Note: the PDK is modified. The flow below ran on IHP SG13G2 with a modified .lib file, in which the cells' delays, pin capacitances and power were randomly rescaled. The results are therefore not those of the original IHP SG13G2. The other PDK files (.lef, .gds, wire RC) are unchanged.

## config.mk

```make
export PLATFORM = ihp-sg13g2
export DESIGN_NAME = seq_pattern_fsm
export DESIGN_NICKNAME = d
export VERILOG_FILES = /design/src/rtl/seq_pattern_fsm.sv
export SDC_FILE = /design/constraint.sdc
export NUM_CORES = 1
export LEC_CHECK = 0
export BUFFER_PORTS_ARGS = -buffer_cell sg13g2_buf_2
export CORE_AREA = 20 20 83 86
export CTS_BUF_LIST = sg13g2_buf_8 sg13g2_buf_16
export DETAILED_ROUTE_END_ITERATION = 12
export DIE_AREA = 0 0 103 106
export LIB_FILES = /design/modified/sg13g2_stdcell_typ_1p20V_25C.lib
export PLACE_DENSITY = 0.56
export SETUP_SLACK_MARGIN = 0.02
export SLEW_MARGIN = 20
export SYNTH_ARGS = -nofsm -noshare
export SYNTH_HDL_FRONTEND = slang
export SYNTH_SLANG_ARGS = --single-unit
export TNS_END_PERCENT = 50
```

## constraint.sdc

```tcl
create_clock -name clk -period 0.9 [get_ports clk]
set_input_delay 0.09 -clock clk [delete_from_list [all_inputs] [get_ports clk]]
set_output_delay 0.09 -clock clk [all_outputs]
set_load 0.005 [all_outputs]
```

## src/rtl/seq_pattern_fsm.sv

```systemverilog
// ---------------------------------------------------------------------------
// seq_pattern_fsm
//   Serial sequence detector for a PATTERN_W-bit pattern. The pattern can be
//   reloaded at run time. The first bit received is compared against the MSB.
//   Only bits with in_valid=1 are shifted in. Each completed match produces a
//   registered one-cycle pulse on out.
//
//   OVERLAP=1 keeps the history after a match, so a trailing part of one match
//   can start the next. OVERLAP=0 clears the history after a match, so the
//   next match needs PATTERN_W fresh bits.
//
//   Optional feature: define SEQ_MATCH_CNT_EN to add a saturating match
//   counter on port match_cnt. Without the macro, the port and the counter
//   are absent.
// ---------------------------------------------------------------------------
module seq_pattern_fsm #(
  parameter int                   PATTERN_W = 4,
  parameter logic [PATTERN_W-1:0] PATTERN   = 4'b1011,
  parameter bit                   OVERLAP   = 1'b1,
  parameter int                   CNT_W     = 8
) (
  input  logic                 clk,
  input  logic                 reset,
  input  logic                 in,
  input  logic                 in_valid,
  input  logic                 pat_load,
  input  logic [PATTERN_W-1:0] pat_in,
  output logic                 out,
  output logic                 filled
`ifdef SEQ_MATCH_CNT_EN
  ,
  output logic [CNT_W-1:0]     match_cnt
`endif
);

  // The fill counter has to hold the value PATTERN_W itself.
  localparam int FILL_W = $clog2(PATTERN_W + 1);
  localparam logic [FILL_W-1:0] FILL_FULL = FILL_W'(PATTERN_W);

  typedef enum logic {
    FILL   = 1'b0,
    SEARCH = 1'b1
  } state_t;

  state_t                 state_reg;
  logic [PATTERN_W-1:0]   history_reg;
  logic [PATTERN_W-1:0]   pattern_reg;
  logic [FILL_W-1:0]      fill_cnt_reg;
  logic                   out_reg;
  logic                   filled_reg;

  logic [PATTERN_W-1:0]   hist_shift;
  logic [FILL_W-1:0]      fill_cnt_next;
  logic [PATTERN_W-1:0]   bit_eq;
  logic                   match_now;

  // History as it would look after the current bit is accepted.
  assign hist_shift    = {history_reg[PATTERN_W-2:0], in};
  assign fill_cnt_next = fill_cnt_reg + FILL_W'(1);

  // Per-bit equality between the shifted history and the active pattern.
  for (genvar gi = 0; gi < PATTERN_W; gi++) begin : g_cmp
    assign bit_eq[gi] = ~(hist_shift[gi] ^ pattern_reg[gi]);
  end

  assign match_now = &bit_eq;

  // Detector FSM. Priority is reset, then pattern load, then an accepted bit.
  always_ff @(posedge clk) begin
    if (reset) begin
      state_reg    <= FILL;
      history_reg  <= '0;
      pattern_reg  <= PATTERN;
      fill_cnt_reg <= '0;
      out_reg      <= 1'b0;
      filled_reg   <= 1'b0;
    end else if (pat_load) begin
      // A new pattern abandons any partial match. The bit on this edge is dropped.
      state_reg    <= FILL;
      history_reg  <= '0;
      pattern_reg  <= pat_in;
      fill_cnt_reg <= '0;
      out_reg      <= 1'b0;
      filled_reg   <= 1'b0;
    end else if (in_valid) begin
      history_reg <= hist_shift;
      out_reg     <= 1'b0;
      case (state_reg)
        FILL: begin
          fill_cnt_reg <= fill_cnt_next;
          if (fill_cnt_next == FILL_FULL) begin
            // The history becomes full on this edge and is compared right away.
            if (match_now && !OVERLAP) begin
              state_reg    <= FILL;
              history_reg  <= '0;
              fill_cnt_reg <= '0;
              filled_reg   <= 1'b0;
            end else begin
              state_reg  <= SEARCH;
              filled_reg <= 1'b1;
            end
            out_reg <= match_now;
          end
        end
        SEARCH: begin
          out_reg <= match_now;
          if (match_now && !OVERLAP) begin
            state_reg    <= FILL;
            history_reg  <= '0;
            fill_cnt_reg <= '0;
            filled_reg   <= 1'b0;
          end
        end
        default: begin
          state_reg    <= FILL;
          history_reg  <= '0;
          fill_cnt_reg <= '0;
          filled_reg   <= 1'b0;
        end
      endcase
    end else begin
      // No bit accepted: hold all state. A pulse lasts only one cycle.
      out_reg <= 1'b0;
    end
  end

  assign out    = out_reg;
  assign filled = filled_reg;

`ifdef SEQ_MATCH_CNT_EN
  localparam logic [CNT_W-1:0] CNT_MAX = {CNT_W{1'b1}};

  logic [CNT_W-1:0] match_cnt_reg;
  logic             pulse_set;

  // Edges that will raise out on the next cycle.
  assign pulse_set = in_valid && match_now &&
                     ((state_reg == SEARCH) ||
                      ((state_reg == FILL) && (fill_cnt_next == FILL_FULL)));

  // Saturating count of match pulses. It is cleared when a new pattern is loaded.
  always_ff @(posedge clk) begin
    if (reset || pat_load) begin
      match_cnt_reg <= '0;
    end else if (pulse_set && (match_cnt_reg != CNT_MAX)) begin
      match_cnt_reg <= match_cnt_reg + CNT_W'(1);
    end
  end

  assign match_cnt = match_cnt_reg;
`endif

endmodule

```

## ihp-sg13g2_excerpts/config.mk

```make
# Some lines of ihp-sg13g2/config.mk
# A value set with ?= is a default, which the design's own settings replace.
export DONT_USE_CELLS += \
sg13g2_lgcp_1 \
sg13g2_sighold \
sg13g2_slgcp_1 \
sg13g2_dfrbp_2
export IO_PLACER_V ?= Metal2
export IO_PLACER_H ?= Metal3
export CORE_MARGIN ?= 17.5
export PLACE_DENSITY ?= 0.65
export MIN_ROUTING_LAYER    ?= Metal2
export MAX_ROUTING_LAYER    ?= Metal5
```

## ihp-sg13g2_excerpts/tech.lef

```lef
# Some lines of ihp-sg13g2/lef/sg13g2_tech.lef
LAYER Metal2
  TYPE ROUTING ;
  DIRECTION VERTICAL ;
  PITCH 0.48 ;
  WIDTH 0.20 ;
END Metal2
LAYER Metal3
  TYPE ROUTING ;
  DIRECTION HORIZONTAL ;
  PITCH 0.42 ;
  WIDTH 0.20 ;
END Metal3
LAYER Metal4
  TYPE ROUTING ;
  DIRECTION VERTICAL ;
  PITCH 0.48 ;
  WIDTH 0.20 ;
END Metal4
LAYER Metal5
  TYPE ROUTING ;
  DIRECTION HORIZONTAL ;
  PITCH 0.42 ;
  WIDTH 0.20 ;
END Metal5
# Some lines of ihp-sg13g2/lef/sg13g2_stdcell.lef
SITE CoreSite
  CLASS CORE ;
  SIZE 0.48 BY 3.78 ;
END CoreSite
```

## ihp-sg13g2_excerpts/setRC.tcl

```tcl
# Some lines of ihp-sg13g2/setRC.tcl
# kohm/um and pF/um, for estimates until the routed wires are extracted.
set_layer_rc -layer Metal2 -resistance 2.53519E-03 -capacitance 1.69121E-04
set_layer_rc -layer Metal3 -resistance 1.54329E-03 -capacitance 1.82832E-04
set_layer_rc -layer Metal4 -resistance 6.31424E-04 -capacitance 1.66454E-04
set_layer_rc -layer Metal5 -resistance 6.84051E-04 -capacitance 8.57431E-05
set_wire_rc -signal -resistance 2.07259E-03 -capacitance 1.73072E-04
set_wire_rc -clock -resistance 2.48603E-03 -capacitance 1.44812E-04
```

## ihp-sg13g2_excerpts/modified/cells.lib

```liberty
/* modified .lib (not the original values) */
/* Excerpt of the modified library that the flow read. Cells: for some kinds of gate, the type with
   the most total area after synthesis (run 1). It also covers part of the worst setup path after
   synthesis (run 1). Delay tables are given for some arcs of that path, cut to the rows and columns
   near its slews and loads. Further tables are examples, with their first few index points only.
   Other cells, attributes and tables are omitted. */
/* /design/modified/sg13g2_stdcell_typ_1p20V_25C.lib (modified) */
library (sg13g2_stdcell_typ_1p20V_25C) {
  delay_model : table_lookup;
  capacitive_load_unit (1,pf);
  leakage_power_unit : "1pW";
  time_unit : "1ns";
  voltage_unit : "1V";
  nom_voltage : 1.2;
  power_lut_template (POWER_7x7ds1) {
    variable_1 : input_transition_time;
    variable_2 : total_output_net_capacitance;
  }
  lu_table_template (TIMING_DELAY_7x7ds1) {
    variable_1 : input_net_transition;
    variable_2 : total_output_net_capacitance;
  }
  power_lut_template (passive_POWER_7x1ds1) {
    variable_1 : input_transition_time;
  }
  cell (sg13g2_a21oi_1) {
    area : 9.072;
    cell_leakage_power : 53.8042;
    pin (Y) {
      direction : "output";
      function : "!((A1*A2)+B1)";
      timing () {
        related_pin : "A2";
        timing_sense : negative_unate;
        timing_type : combinational;
        cell_rise (TIMING_DELAY_7x7ds1) {
          index_1 ("0.0966, 0.174, 0.3294");
          index_2 ("0.001, 0.0234");
          values ( \
            "0.081462, 0.215244", \
            "0.0981333, 0.242526", \
            "0.119913, 0.290626" \
          );
        }
      }
      internal_power () {
        related_pin : "B1";
        rise_power (POWER_7x7ds1) {
          index_1 ("0.0186, 0.0966");
          index_2 ("0.001, 0.0234");
          values ( \
            "0.00244731, 0.00293559", \
            "0.00238244, 0.00266401" \
          );
        }
      }
    }
    pin (A1) {
      direction : "input";
      capacitance : 0.00412907;
    }
    pin (A2) {
      direction : "input";
      capacitance : 0.0041778;
    }
    pin (B1) {
      direction : "input";
      capacitance : 0.00394326;
    }
  }
  cell (sg13g2_and4_1) {
    area : 14.5152;
    cell_leakage_power : 97.2218;
    pin (X) {
      direction : "output";
      function : "(A*B*C*D)";
      timing () {
        related_pin : "B";
        timing_sense : positive_unate;
        timing_type : combinational;
        cell_rise (TIMING_DELAY_7x7ds1) {
          index_1 ("0.0186, 0.0966, 0.174");
          index_2 ("0.001, 0.0234");
          values ( \
            "0.12248, 0.202365", \
            "0.150764, 0.230923", \
            "0.173338, 0.254899" \
          );
        }
      }
    }
    pin (A) {
      direction : "input";
      capacitance : 0.003057;
    }
    pin (B) {
      direction : "input";
      capacitance : 0.00321957;
    }
    pin (C) {
      direction : "input";
      capacitance : 0.00321364;
    }
    pin (D) {
      direction : "input";
      capacitance : 0.0032239;
    }
  }
  cell (sg13g2_buf_4) {
    area : 14.5152;
    cell_leakage_power : 219.28;
    pin (X) {
      direction : "output";
      function : "A";
      timing () {
        related_pin : "A";
        timing_sense : positive_unate;
        timing_type : combinational;
        cell_rise (TIMING_DELAY_7x7ds1) {
          index_1 ("0.0186, 0.0966");
          index_2 ("0.001, 0.0936");
          values ( \
            "0.0630678, 0.13036", \
            "0.10018, 0.168525" \
          );
        }
      }
    }
    pin (A) {
      direction : "input";
      capacitance : 0.00466471;
    }
  }
  cell (sg13g2_dfrbpq_1) {
    area : 48.9888;
    cell_leakage_power : 311.415;
    pin (Q) {
      direction : "output";
      function : "IQ";
      timing () {
        related_pin : "CLK";
        timing_sense : non_unate;
        timing_type : rising_edge;
        cell_rise (TIMING_DELAY_7x7ds1) {
          index_1 ("0.0186, 0.0966");
          index_2 ("0.001, 0.0234, 0.039");
          values ( \
            "0.131302, 0.186107, 0.222492", \
            "0.162862, 0.21815, 0.254633" \
          );
        }
      }
    }
    pin (CLK) {
      direction : "input";
      capacitance : 0.00293586;
      internal_power () {
        rise_power (passive_POWER_7x1ds1) {
          index_1 ("0.0186, 0.0966");
          values ( \
            "0.013919, 0.0134322" \
          );
        }
      }
    }
    pin (D) {
      direction : "input";
      capacitance : 0.0015048;
    }
    pin (RESET_B) {
      direction : "input";
      capacitance : 0.00539186;
    }
    ff (IQ,IQN) {
      clear : "RESET_B'";
      clocked_on : "CLK";
      next_state : "D";
    }
  }
  cell (sg13g2_inv_1) {
    area : 5.4432;
    cell_leakage_power : 29.6115;
    pin (Y) {
      direction : "output";
      function : "!(A)";
      timing () {
        related_pin : "A";
        timing_sense : negative_unate;
        timing_type : combinational;
        cell_rise (TIMING_DELAY_7x7ds1) {
          index_1 ("0.0186, 0.0966, 0.174");
          index_2 ("0.001, 0.0234, 0.039");
          values ( \
            "0.0178913, 0.0738603, 0.111479", \
            "0.0346551, 0.11082, 0.149938", \
            "0.0430296, 0.140096, 0.183776" \
          );
        }
      }
    }
    pin (A) {
      direction : "input";
      capacitance : 0.00324022;
    }
  }
  cell (sg13g2_mux2_1) {
    area : 18.144;
    cell_leakage_power : 204.461;
    pin (X) {
      direction : "output";
      function : "(!S*A0)+(S*A1)";
      timing () {
        related_pin : "A0";
        timing_sense : positive_unate;
        timing_type : combinational;
        cell_rise (TIMING_DELAY_7x7ds1) {
          index_1 ("0.0186, 0.0966");
          index_2 ("0.001, 0.0234, 0.039");
          values ( \
            "0.0590995, 0.111927, 0.145133", \
            "0.0856657, 0.138743, 0.172021" \
          );
        }
      }
    }
    pin (A0) {
      direction : "input";
      capacitance : 0.0035591;
    }
    pin (A1) {
      direction : "input";
      capacitance : 0.0036923;
    }
    pin (S) {
      direction : "input";
      capacitance : 0.0064644;
    }
  }
  cell (sg13g2_nand2b_1) {
    area : 9.072;
    cell_leakage_power : 55.3057;
    pin (Y) {
      direction : "output";
      function : "!(!A_N*B)";
    }
    pin (A_N) {
      direction : "input";
      capacitance : 0.00286999;
    }
    pin (B) {
      direction : "input";
      capacitance : 0.00387247;
    }
  }
  cell (sg13g2_nand3b_1) {
    area : 12.7008;
    pin (Y) {
      direction : "output";
      function : "!(!A_N*B*C)";
      timing () {
        related_pin : "C";
        timing_sense : negative_unate;
        timing_type : combinational;
        cell_fall (TIMING_DELAY_7x7ds1) {
          index_1 ("0.0186, 0.0966, 0.174");
          index_2 ("0.001, 0.0234");
          values ( \
            "0.0843286, 0.274835", \
            "0.11931, 0.317731", \
            "0.142702, 0.354239" \
          );
        }
      }
    }
    pin (A_N) {
      direction : "input";
      capacitance : 0.00284488;
    }
    pin (B) {
      direction : "input";
      capacitance : 0.00380556;
    }
    pin (C) {
      direction : "input";
      capacitance : 0.003827;
    }
  }
  cell (sg13g2_nor2_1) {
    area : 7.2576;
    cell_leakage_power : 37.3156;
    pin (Y) {
      direction : "output";
      function : "!(A+B)";
      timing () {
        related_pin : "A";
        timing_sense : negative_unate;
        timing_type : combinational;
        cell_rise (TIMING_DELAY_7x7ds1) {
          index_1 ("0.0186, 0.0966, 0.174");
          index_2 ("0.001, 0.0234, 0.039");
          values ( \
            "0.0423674, 0.174646, 0.265323", \
            "0.0662667, 0.20608, 0.297062", \
            "0.0792527, 0.233508, 0.32565" \
          );
        }
      }
    }
    pin (A) {
      direction : "input";
      capacitance : 0.00307109;
    }
    pin (B) {
      direction : "input";
      capacitance : 0.00294825;
    }
  }
  cell (sg13g2_o21ai_1) {
    area : 9.072;
    cell_leakage_power : 94.98;
    pin (Y) {
      direction : "output";
      function : "!((A1+A2)*B1)";
      timing () {
        related_pin : "A1";
        timing_sense : negative_unate;
        timing_type : combinational;
        cell_rise (TIMING_DELAY_7x7ds1) {
          index_1 ("0.0186, 0.0966, 0.174");
          index_2 ("0.001, 0.0234, 0.039");
          values ( \
            "0.0728572, 0.243753, 0.360773", \
            "0.10393, 0.279075, 0.396402", \
            "0.124134, 0.309304, 0.427061" \
          );
        }
      }
    }
    pin (A1) {
      direction : "input";
      capacitance : 0.00394471;
    }
    pin (A2) {
      direction : "input";
      capacitance : 0.0039085;
    }
    pin (B1) {
      direction : "input";
      capacitance : 0.00375527;
    }
  }
  cell (sg13g2_or2_1) {
    area : 9.072;
    cell_leakage_power : 95.3628;
    pin (X) {
      direction : "output";
      function : "(A+B)";
      timing () {
        related_pin : "A";
        timing_sense : positive_unate;
        timing_type : combinational;
        cell_rise (TIMING_DELAY_7x7ds1) {
          index_1 ("0.0186, 0.0966");
          index_2 ("0.001, 0.0234");
          values ( \
            "0.0603124, 0.130905", \
            "0.100078, 0.17123" \
          );
        }
      }
    }
    pin (A) {
      direction : "input";
      capacitance : 0.00338219;
    }
    pin (B) {
      direction : "input";
      capacitance : 0.00314705;
    }
  }
  cell (sg13g2_tiehi) {
    area : 7.2576;
    cell_leakage_power : 38.3236;
    pin (L_HI) {
      direction : "output";
      function : "1";
    }
  }
  cell (sg13g2_xor2_1) {
    area : 14.5152;
    cell_leakage_power : 73.9268;
    pin (X) {
      direction : "output";
      function : "(A^B)";
      timing () {
        related_pin : "A";
        timing_sense : non_unate;
        timing_type : combinational;
        cell_rise (TIMING_DELAY_7x7ds1) {
          index_1 ("0.0186, 0.0966");
          index_2 ("0.001, 0.0234, 0.039");
          values ( \
            "0.0745823, 0.242147, 0.356912", \
            "0.110921, 0.284184, 0.399322" \
          );
        }
      }
      internal_power () {
        related_pin : "B";
        rise_power (POWER_7x7ds1) {
          index_1 ("0.0186, 0.0966");
          index_2 ("0.001, 0.0234");
          values ( \
            "0.0124682, 0.0117335", \
            "0.0112455, 0.0111481" \
          );
        }
      }
    }
    pin (A) {
      direction : "input";
      capacitance : 0.00568782;
    }
    pin (B) {
      direction : "input";
      capacitance : 0.00508425;
    }
  }
}
```

# results with the modified .lib
# [The excerpt's cells in the synthesized netlist (run 1)]
[synth_cells_by_type] cell_type="dfrbpq_1" count=13 total_area_um2=636.9
[synth_cells_by_type] cell_type="xor2_1" count=5 total_area_um2=72.6
[synth_cells_by_type] cell_type="a21oi_1" count=7 total_area_um2=63.5
[synth_cells_by_type] cell_type="mux2_1" count=3 total_area_um2=54.4
[synth_cells_by_type] cell_type="nand2b_1" count=5 total_area_um2=45.4
[synth_cells_by_type] cell_type="or2_1" count=5 total_area_um2=45.4
[synth_cells_by_type] cell_type="nand3b_1" count=2 total_area_um2=25.4
[synth_cells_by_type] cell_type="nor2_1" count=3 total_area_um2=21.8
[synth_cells_by_type] cell_type="and4_1" count=1 total_area_um2=14.5
[synth_cells_by_type] cell_type="buf_4" count=1 total_area_um2=14.5
[synth_cells_by_type] cell_type="inv_1" count=2 total_area_um2=10.9
[synth_cells_by_type] cell_type="o21ai_1" count=1 total_area_um2=9.1
[synth_cells_by_type] cell_type="tiehi" count=1 total_area_um2=7.3
[synth_cells_by_type] cell_type="other types (4)" count=8 total_area_um2=68.9
[synth_cells_by_type] cell_type="total" count=57 total_area_um2=1090.5

# [Cell delays on the worst setup path before layout (run 1)]
# No wires, ideal clock.
[synth_path_start] kind="register to register" launch_clk_at_ns=0.0000
[synth_arcs] cell_type="dfrbpq_1" pins="CLK->Q" edges="rise->rise" input_transition_ns=0.0000 fanout=4 load_pF=0.0174 cell_delay_ns=0.1639
[synth_arcs] cell_type="nand3b_1" pins="C->Y" edges="rise->fall" input_transition_ns=0.0674 fanout=2 load_pF=0.0072 cell_delay_ns=0.1602
[synth_arcs] cell_type="a21oi_1" pins="A2->Y" edges="fall->rise" input_transition_ns=0.1244 fanout=2 load_pF=0.0056 cell_delay_ns=0.1156
[synth_arcs] cell_type="and4_1" pins="B->X" edges="rise->rise" input_transition_ns=0.0802 fanout=1 load_pF=0.0015 cell_delay_ns=0.1466
[synth_path_end] arrival_time_ns=0.5863 required_time_ns=0.7995 slack_ns=0.2132

# results with the modified .lib
==> impl_metrics.yaml, run 1 <==
run_status:
  status: "complete, no violations"
clocking:
  cts.sinks: 13
  root_buffer: "buf_8"
  cts_tree: "done"
  cts_buffers: 3
  cts_hold_buf: 0
  clk-insertion-delay-late_ps: 110
  clkSlewWorstSetupHoldPaths_ps: 30
  clockBufferDepth: 2
  cts.repair.resized: 0
  h-tree-depth: 1
  postCtsSetupRepairBufs: 0
power_and_ir_drop:
  netSwitchingFraction_pct: 10.7
  power.leakage_nw: 102
  intPower_mw: 1.53
  combPwrFrac_pct: 4.9
  p_seq_share_pct: 58.4
  power.density_nw_per_um2: 1270
  p_sw_mw: 0.183
  clkPwrFrac_pct: 36.6
  irDropWorstVdd_v: 0.00832
floorplanning:
  rows: 16
  die_x_um: 103
  die_area_um2: 10900
  tapCellCount: 0
  start_util_pct: 28.9
  die_y_um: 106
  core_area_um2: 3770
  num_io_pins: 11
global_routing:
  grtUsageTotal_pct: 2.27
  gr-total-overflow: 0
  grt_pass1_wl_um: 2480
  grt_antenna_before_repair: 0
  grt_max_degree: 9
  first_global_vias: 415
timing:
  timing.hold.ws_ps: 108
  finalSetupViolCount: 0
  skew_ps: 1.40
  layout_worst_path_cycle_share_pct: 82.7
  slew_violations: 0
  finalSetupTns_ps: 0
  relSlewSlack_pct: 94.2
  min_period_ps: 744
  rsz0062_at_grt: "no"
  max_freq_mhz: 1340
  worst_pin_slew_ps: 145
  hold_viol_final: 0
  drv_fanout: 0
final_layout:
  syn_to_final_growth_pct: 23.3
  drive_above_1_share_pct: 15.5
  nFillCells: 250
  antenna_cells: 0
  finalNetCount: 94
  final_cell_mix: "dfrbpq_1, tiehi, buf_2"
  largest_reg_flops: 4
critical_path:
  timing.rr.end: "out"
  critPathArrivalTime_ps: 760
  start_kind: "register"
  rrSetupSlack_ps: 160
  path_class: "register to register"
  cp.required_ps: 910
  rr_startpoint: "fill_cnt_reg[0]"
  r2r_cells: 3
  crit_fanout: 4
  endpoint_kind: "register"
route:
  routed_wl_um: 1510
  num_vias: 391
  via_per_inst: 4.65
  dr.first_iter.drc_count: 31
  route.metal4.wl_um: 9
  highest_layer: "Metal4"
  wl_per_cell_um: 18.0
  dr.pass1.iters: 3
  dr_wl_metal3_um: 764
  wl_metal2_um: 734
  ant_nets: 0
  drt_drc_violations_left: 0
logic_synthesis:
  synth.avg_cell_area_um2: 19.1
  syn_inst: 57
  syn_area_um2: 1090
  ys_ff_latch: 13
  synth-seq-area-share_pct: 58.4
  synth_warnings: 1
  synth_cell_types: 17
placement:
  gp_congestion: 0.527
  dp_hpwl_um: 1200
  portBuffers: 10
worst_hold_path:
  worstHoldPathType: "input pin to register"
  min_path_cells: 2
  worstHoldStart: "reset"
  hold_end: "pattern_reg[2]"
flow_run:
  drv_cap: 0
-- power groups by stage --
stage	Combinational, mW	Clock, mW	Sequential [mW]
detailed placement	0.0834	0	1.01
CTS	0.0838	0.636	0.999
global placement	0.0834	0	1.01
global route	0.0919	0.665	1.00
floorplan	0.0534	0	1.01
finish	0.0840	0.626	0.999
-- stage by stage --
stage	std cells	instance area [um^2]	utilization (%)	setup slack, ps	power [mW]
floorplan	69	1180	-	213	1.06
global placement	80	1270	33.6	183	1.09
detailed placement	80	1270	33.6	164	1.09
CTS	84	1340	35.6	152	1.72
global route	84	1340	35.6	82.7	1.76
finish	84	1340	35.6	156	1.71
-- layer usage --
layer	vias up	GRT usage (%)
Metal2	151	5.20
Metal1	238	-
Metal3	2	4.05
Metal4	0	0
Metal5	-	0
-- worst max path at each step --
stage / start / endpoint / cells past startpoint
4_1_cts: fill_cnt_reg[0] / out / 3
6_report: fill_cnt_reg[0] / out / 3
3_3_place_gp: fill_cnt_reg[0] / out / 3
3_5_place_dp: fill_cnt_reg[0] / out / 3
2_1_floorplan: fill_cnt_reg[0] / out / 3
5_1_grt: fill_cnt_reg[0] / out / 3
-- final cells by class --
type	count	area (um^2)	share of cell area, %
Timing Repair Buffer	12	105	7.83
Sequential cell	13	637	47.4
Multi-Input combinational cell	40	421	31.3
Inverter	2	10.9	0.810
Clock buffer	3	70.8	5.26
Clock inverter	1	5.44	0.405
Tie cell	13	94.3	7.02
-- cells by family (layout without fill, tap and decap cells) --
kind of cell	after synthesis	in the layout	share of synthesized area, %
mux	3	3	4.99
compound gates	8	8	6.66
flops	13	13	58.4
xor+xnor	6	6	7.99
buf+inv	3	18	2.33
simple gates	23	23	19.0
other cells	1	13	0.666
-- synth_stat cells --
cell,instances,area (um^2)
a21oi_1,7,63.5
and4_1,1,14.5
buf_4,1,14.5
dfrbpq_1,13,637
inv_1,2,10.9
mux2_1,3,54.4
nand2_1,5,36.3
nand2b_1,5,45.4
nand3b_1,2,25.4
nor2_1,3,21.8
nor2b_1,1,9.07
nor3_1,1,9.07
o21ai_1,1,9.07
or2_1,5,45.4
tiehi,1,7.26
xnor2_1,1,14.5
xor2_1,5,72.6
-- critical path: stages, from the launching register on --
cell	delay, ps
dfrbpq_1	180
nand3b_1	180
a21oi_1	130
and4_1	150
No activity file was read; power rests on OpenSTA's default activity.
==> inputs of run 2 (changes only) <==
==> constraint.sdc (replaced) <==
create_clock -name clk -period 0.8 [get_ports clk]
set_input_delay 0.08 -clock clk [delete_from_list [all_inputs] [get_ports clk]]
set_output_delay 0.08 -clock clk [all_outputs]
set_load 0.005 [all_outputs]
# results with the modified .lib
==> run 2 against run 1 <==
Effect of this change:
- sequential cell count unchanged
- cell count increased by 2.4%
- highest routed layer unchanged
- first-iteration DRC count decreased by 29%
- combinational power increased by 18%
- setup slack got worse by 96 ps
- routed wire length increased by 3.8%
==> impl_metrics.yaml, run 2 (synthesis results as in run 1) <==
run_status:
  status: "complete, no violations"
floorplanning:
  num_io_pins: 11
  die_area_um2: 10900
  die_x_um: 103
  core_area_um2: 3770
  start_util_pct: 28.9
  die_y_um: 106
  rows: 16
  tapCellCount: 0
critical_path:
  start_kind: "register"
  crit_fanout: 4
  rrSetupSlack_ps: 60
  path_class: "register to register"
  critPathArrivalTime_ps: 750
  r2r_cells: 3
  endpoint_kind: "register"
  cp.required_ps: 810
global_routing:
  gr-total-overflow: 0
  grt_max_degree: 9
  grtUsageTotal_pct: 2.44
  grt_antenna_before_repair: 0
  grt_pass1_wl_um: 2720
  first_global_vias: 471
final_layout:
  largest_reg_flops: 4
  finalNetCount: 96
  drive_above_1_share_pct: 18.6
  syn_to_final_growth_pct: 25.1
  final_common_cell: "tiehi"
  nFillCells: 255
  antenna_cells: 0
  seqCellArea_um2: 640
  final_cell_mix: "tiehi, dfrbpq_1, buf_2"
  finalNonFillerCells: 86
  multiInputGateArea_um2: 421
power_and_ir_drop:
  intPower_mw: 1.72
  clkPwrFrac_pct: 36.7
  total_power_mw: 1.93
  power.leakage_nw: 101
  irDropWorstVdd_v: 0.00560
  p_sw_mw: 0.213
  combPwrFrac_pct: 5.1
  power.density_nw_per_um2: 1420
  p_seq_share_pct: 58.1
  netSwitchingFraction_pct: 11.0
clocking:
  clk-insertion-delay-late_ps: 110
  clockBufferDepth: 2
  cts.sinks: 13
  cts_tree: "done"
  clkSlewWorstSetupHoldPaths_ps: 30
  cts_buffers: 3
  root_buffer: "buf_8"
  h-tree-depth: 1
timing:
  max_freq_mhz: 1350
  layout_worst_path_cycle_share_pct: 92.5
  worst_pin_slew_ps: 149
  min_period_ps: 740
  hold_viol_final: 0
  fin_ws_ps: 60.1
  rsz0062_at_grt: "yes"
  drv_fanout: 0
  relSlewSlack_pct: 94.0
  slew_violations: 0
  skew_ps: 0.366
  finalSetupViolCount: 0
worst_hold_path:
  worstHoldPathType: "input pin to register"
  min_path_cells: 2
placement:
  gp_congestion: 0.522
  dp.cells: 81
  dp_hpwl_um: 1230
  pre_cts_slack_ps: 79.2
  portBuffers: 10
route:
  dr.pass1.iters: 4
  drt_drc_violations_left: 0
  ant_nets: 0
  routed_wl_um: 1570
  num_vias: 416
  dr.first_iter.drc_count: 22
  wl_per_cell_um: 18.2
  via_per_inst: 4.84
flow_run:
  drv_cap: 0
run 2: changes by cell type in the layout (fill, tap and decap cells not counted):
cell      change
dfrbpq_2      +2
dfrbpq_1      -2
buf_2         +1
buf_1         +1
run 2: worst paths after layout:
check / to / from
hold / removal: pattern_reg[2] / reset
setup / recovery: fill_cnt_reg[2] / state_reg
setup reg to reg: fill_cnt_reg[2] / state_reg
hold reg to reg: filled / filled
run 2: metal layers:
| metal | track usage [%] | vias to the layer above | routed length [um] |
|---|---|---|---|
| Metal3 | 4.44 | 4 | 772 |
| Metal4 | 0 | 0 | 6 |
| Metal5 | 0 | - | 0 |
| Metal1 | - | 242 | - |
| Metal2 | 5.43 | 170 | 786 |
run 2: final cells by class:
class                      count  share of cell area, %
clock inverter                 1                  0.399
multi-input combinational     40                   30.9
timing repair buffer          14                   8.91
inverter                       2                  0.798
tie                           13                   6.91
sequential                    13                   46.9
clock buffer                   3                   5.19
run 2: timing repair:
action	4_1_cts	5_1_grt
setup buffers	0	1
endpoints found under the setup margin	0	5
resized for setup	0	3
hold buffers	0	0
run 2: power by group through the flow:
stage          Sequential, mW  Clock [mW]  Combinational, mW
6_report                 1.12       0.711             0.0991
5_1_grt                  1.13       0.744              0.108
4_1_cts                  1.12       0.722             0.0978
3_5_place_dp             1.13           0             0.0974
3_3_place_gp             1.13           0             0.0966
2_1_floorplan            1.13           0             0.0601
run 2: stage by stage:
stage	hold slack, ps	cell area, um^2	util [%]	setup TNS, ps
global placement	216	1280	33.8	0
CTS	95.3	1350	35.8	0
floorplan	127	1180	-	0
finish	97.6	1360	36.2	0
detailed placement	219	1280	33.8	0
global route	101	1360	36.2	-0.450
run 2: worst max-delay path, stage by stage (launching register included):
cell	delay, ps
dfrbpq_1	170
nand2b_1	200
or2_1	170
a21oi_1	90
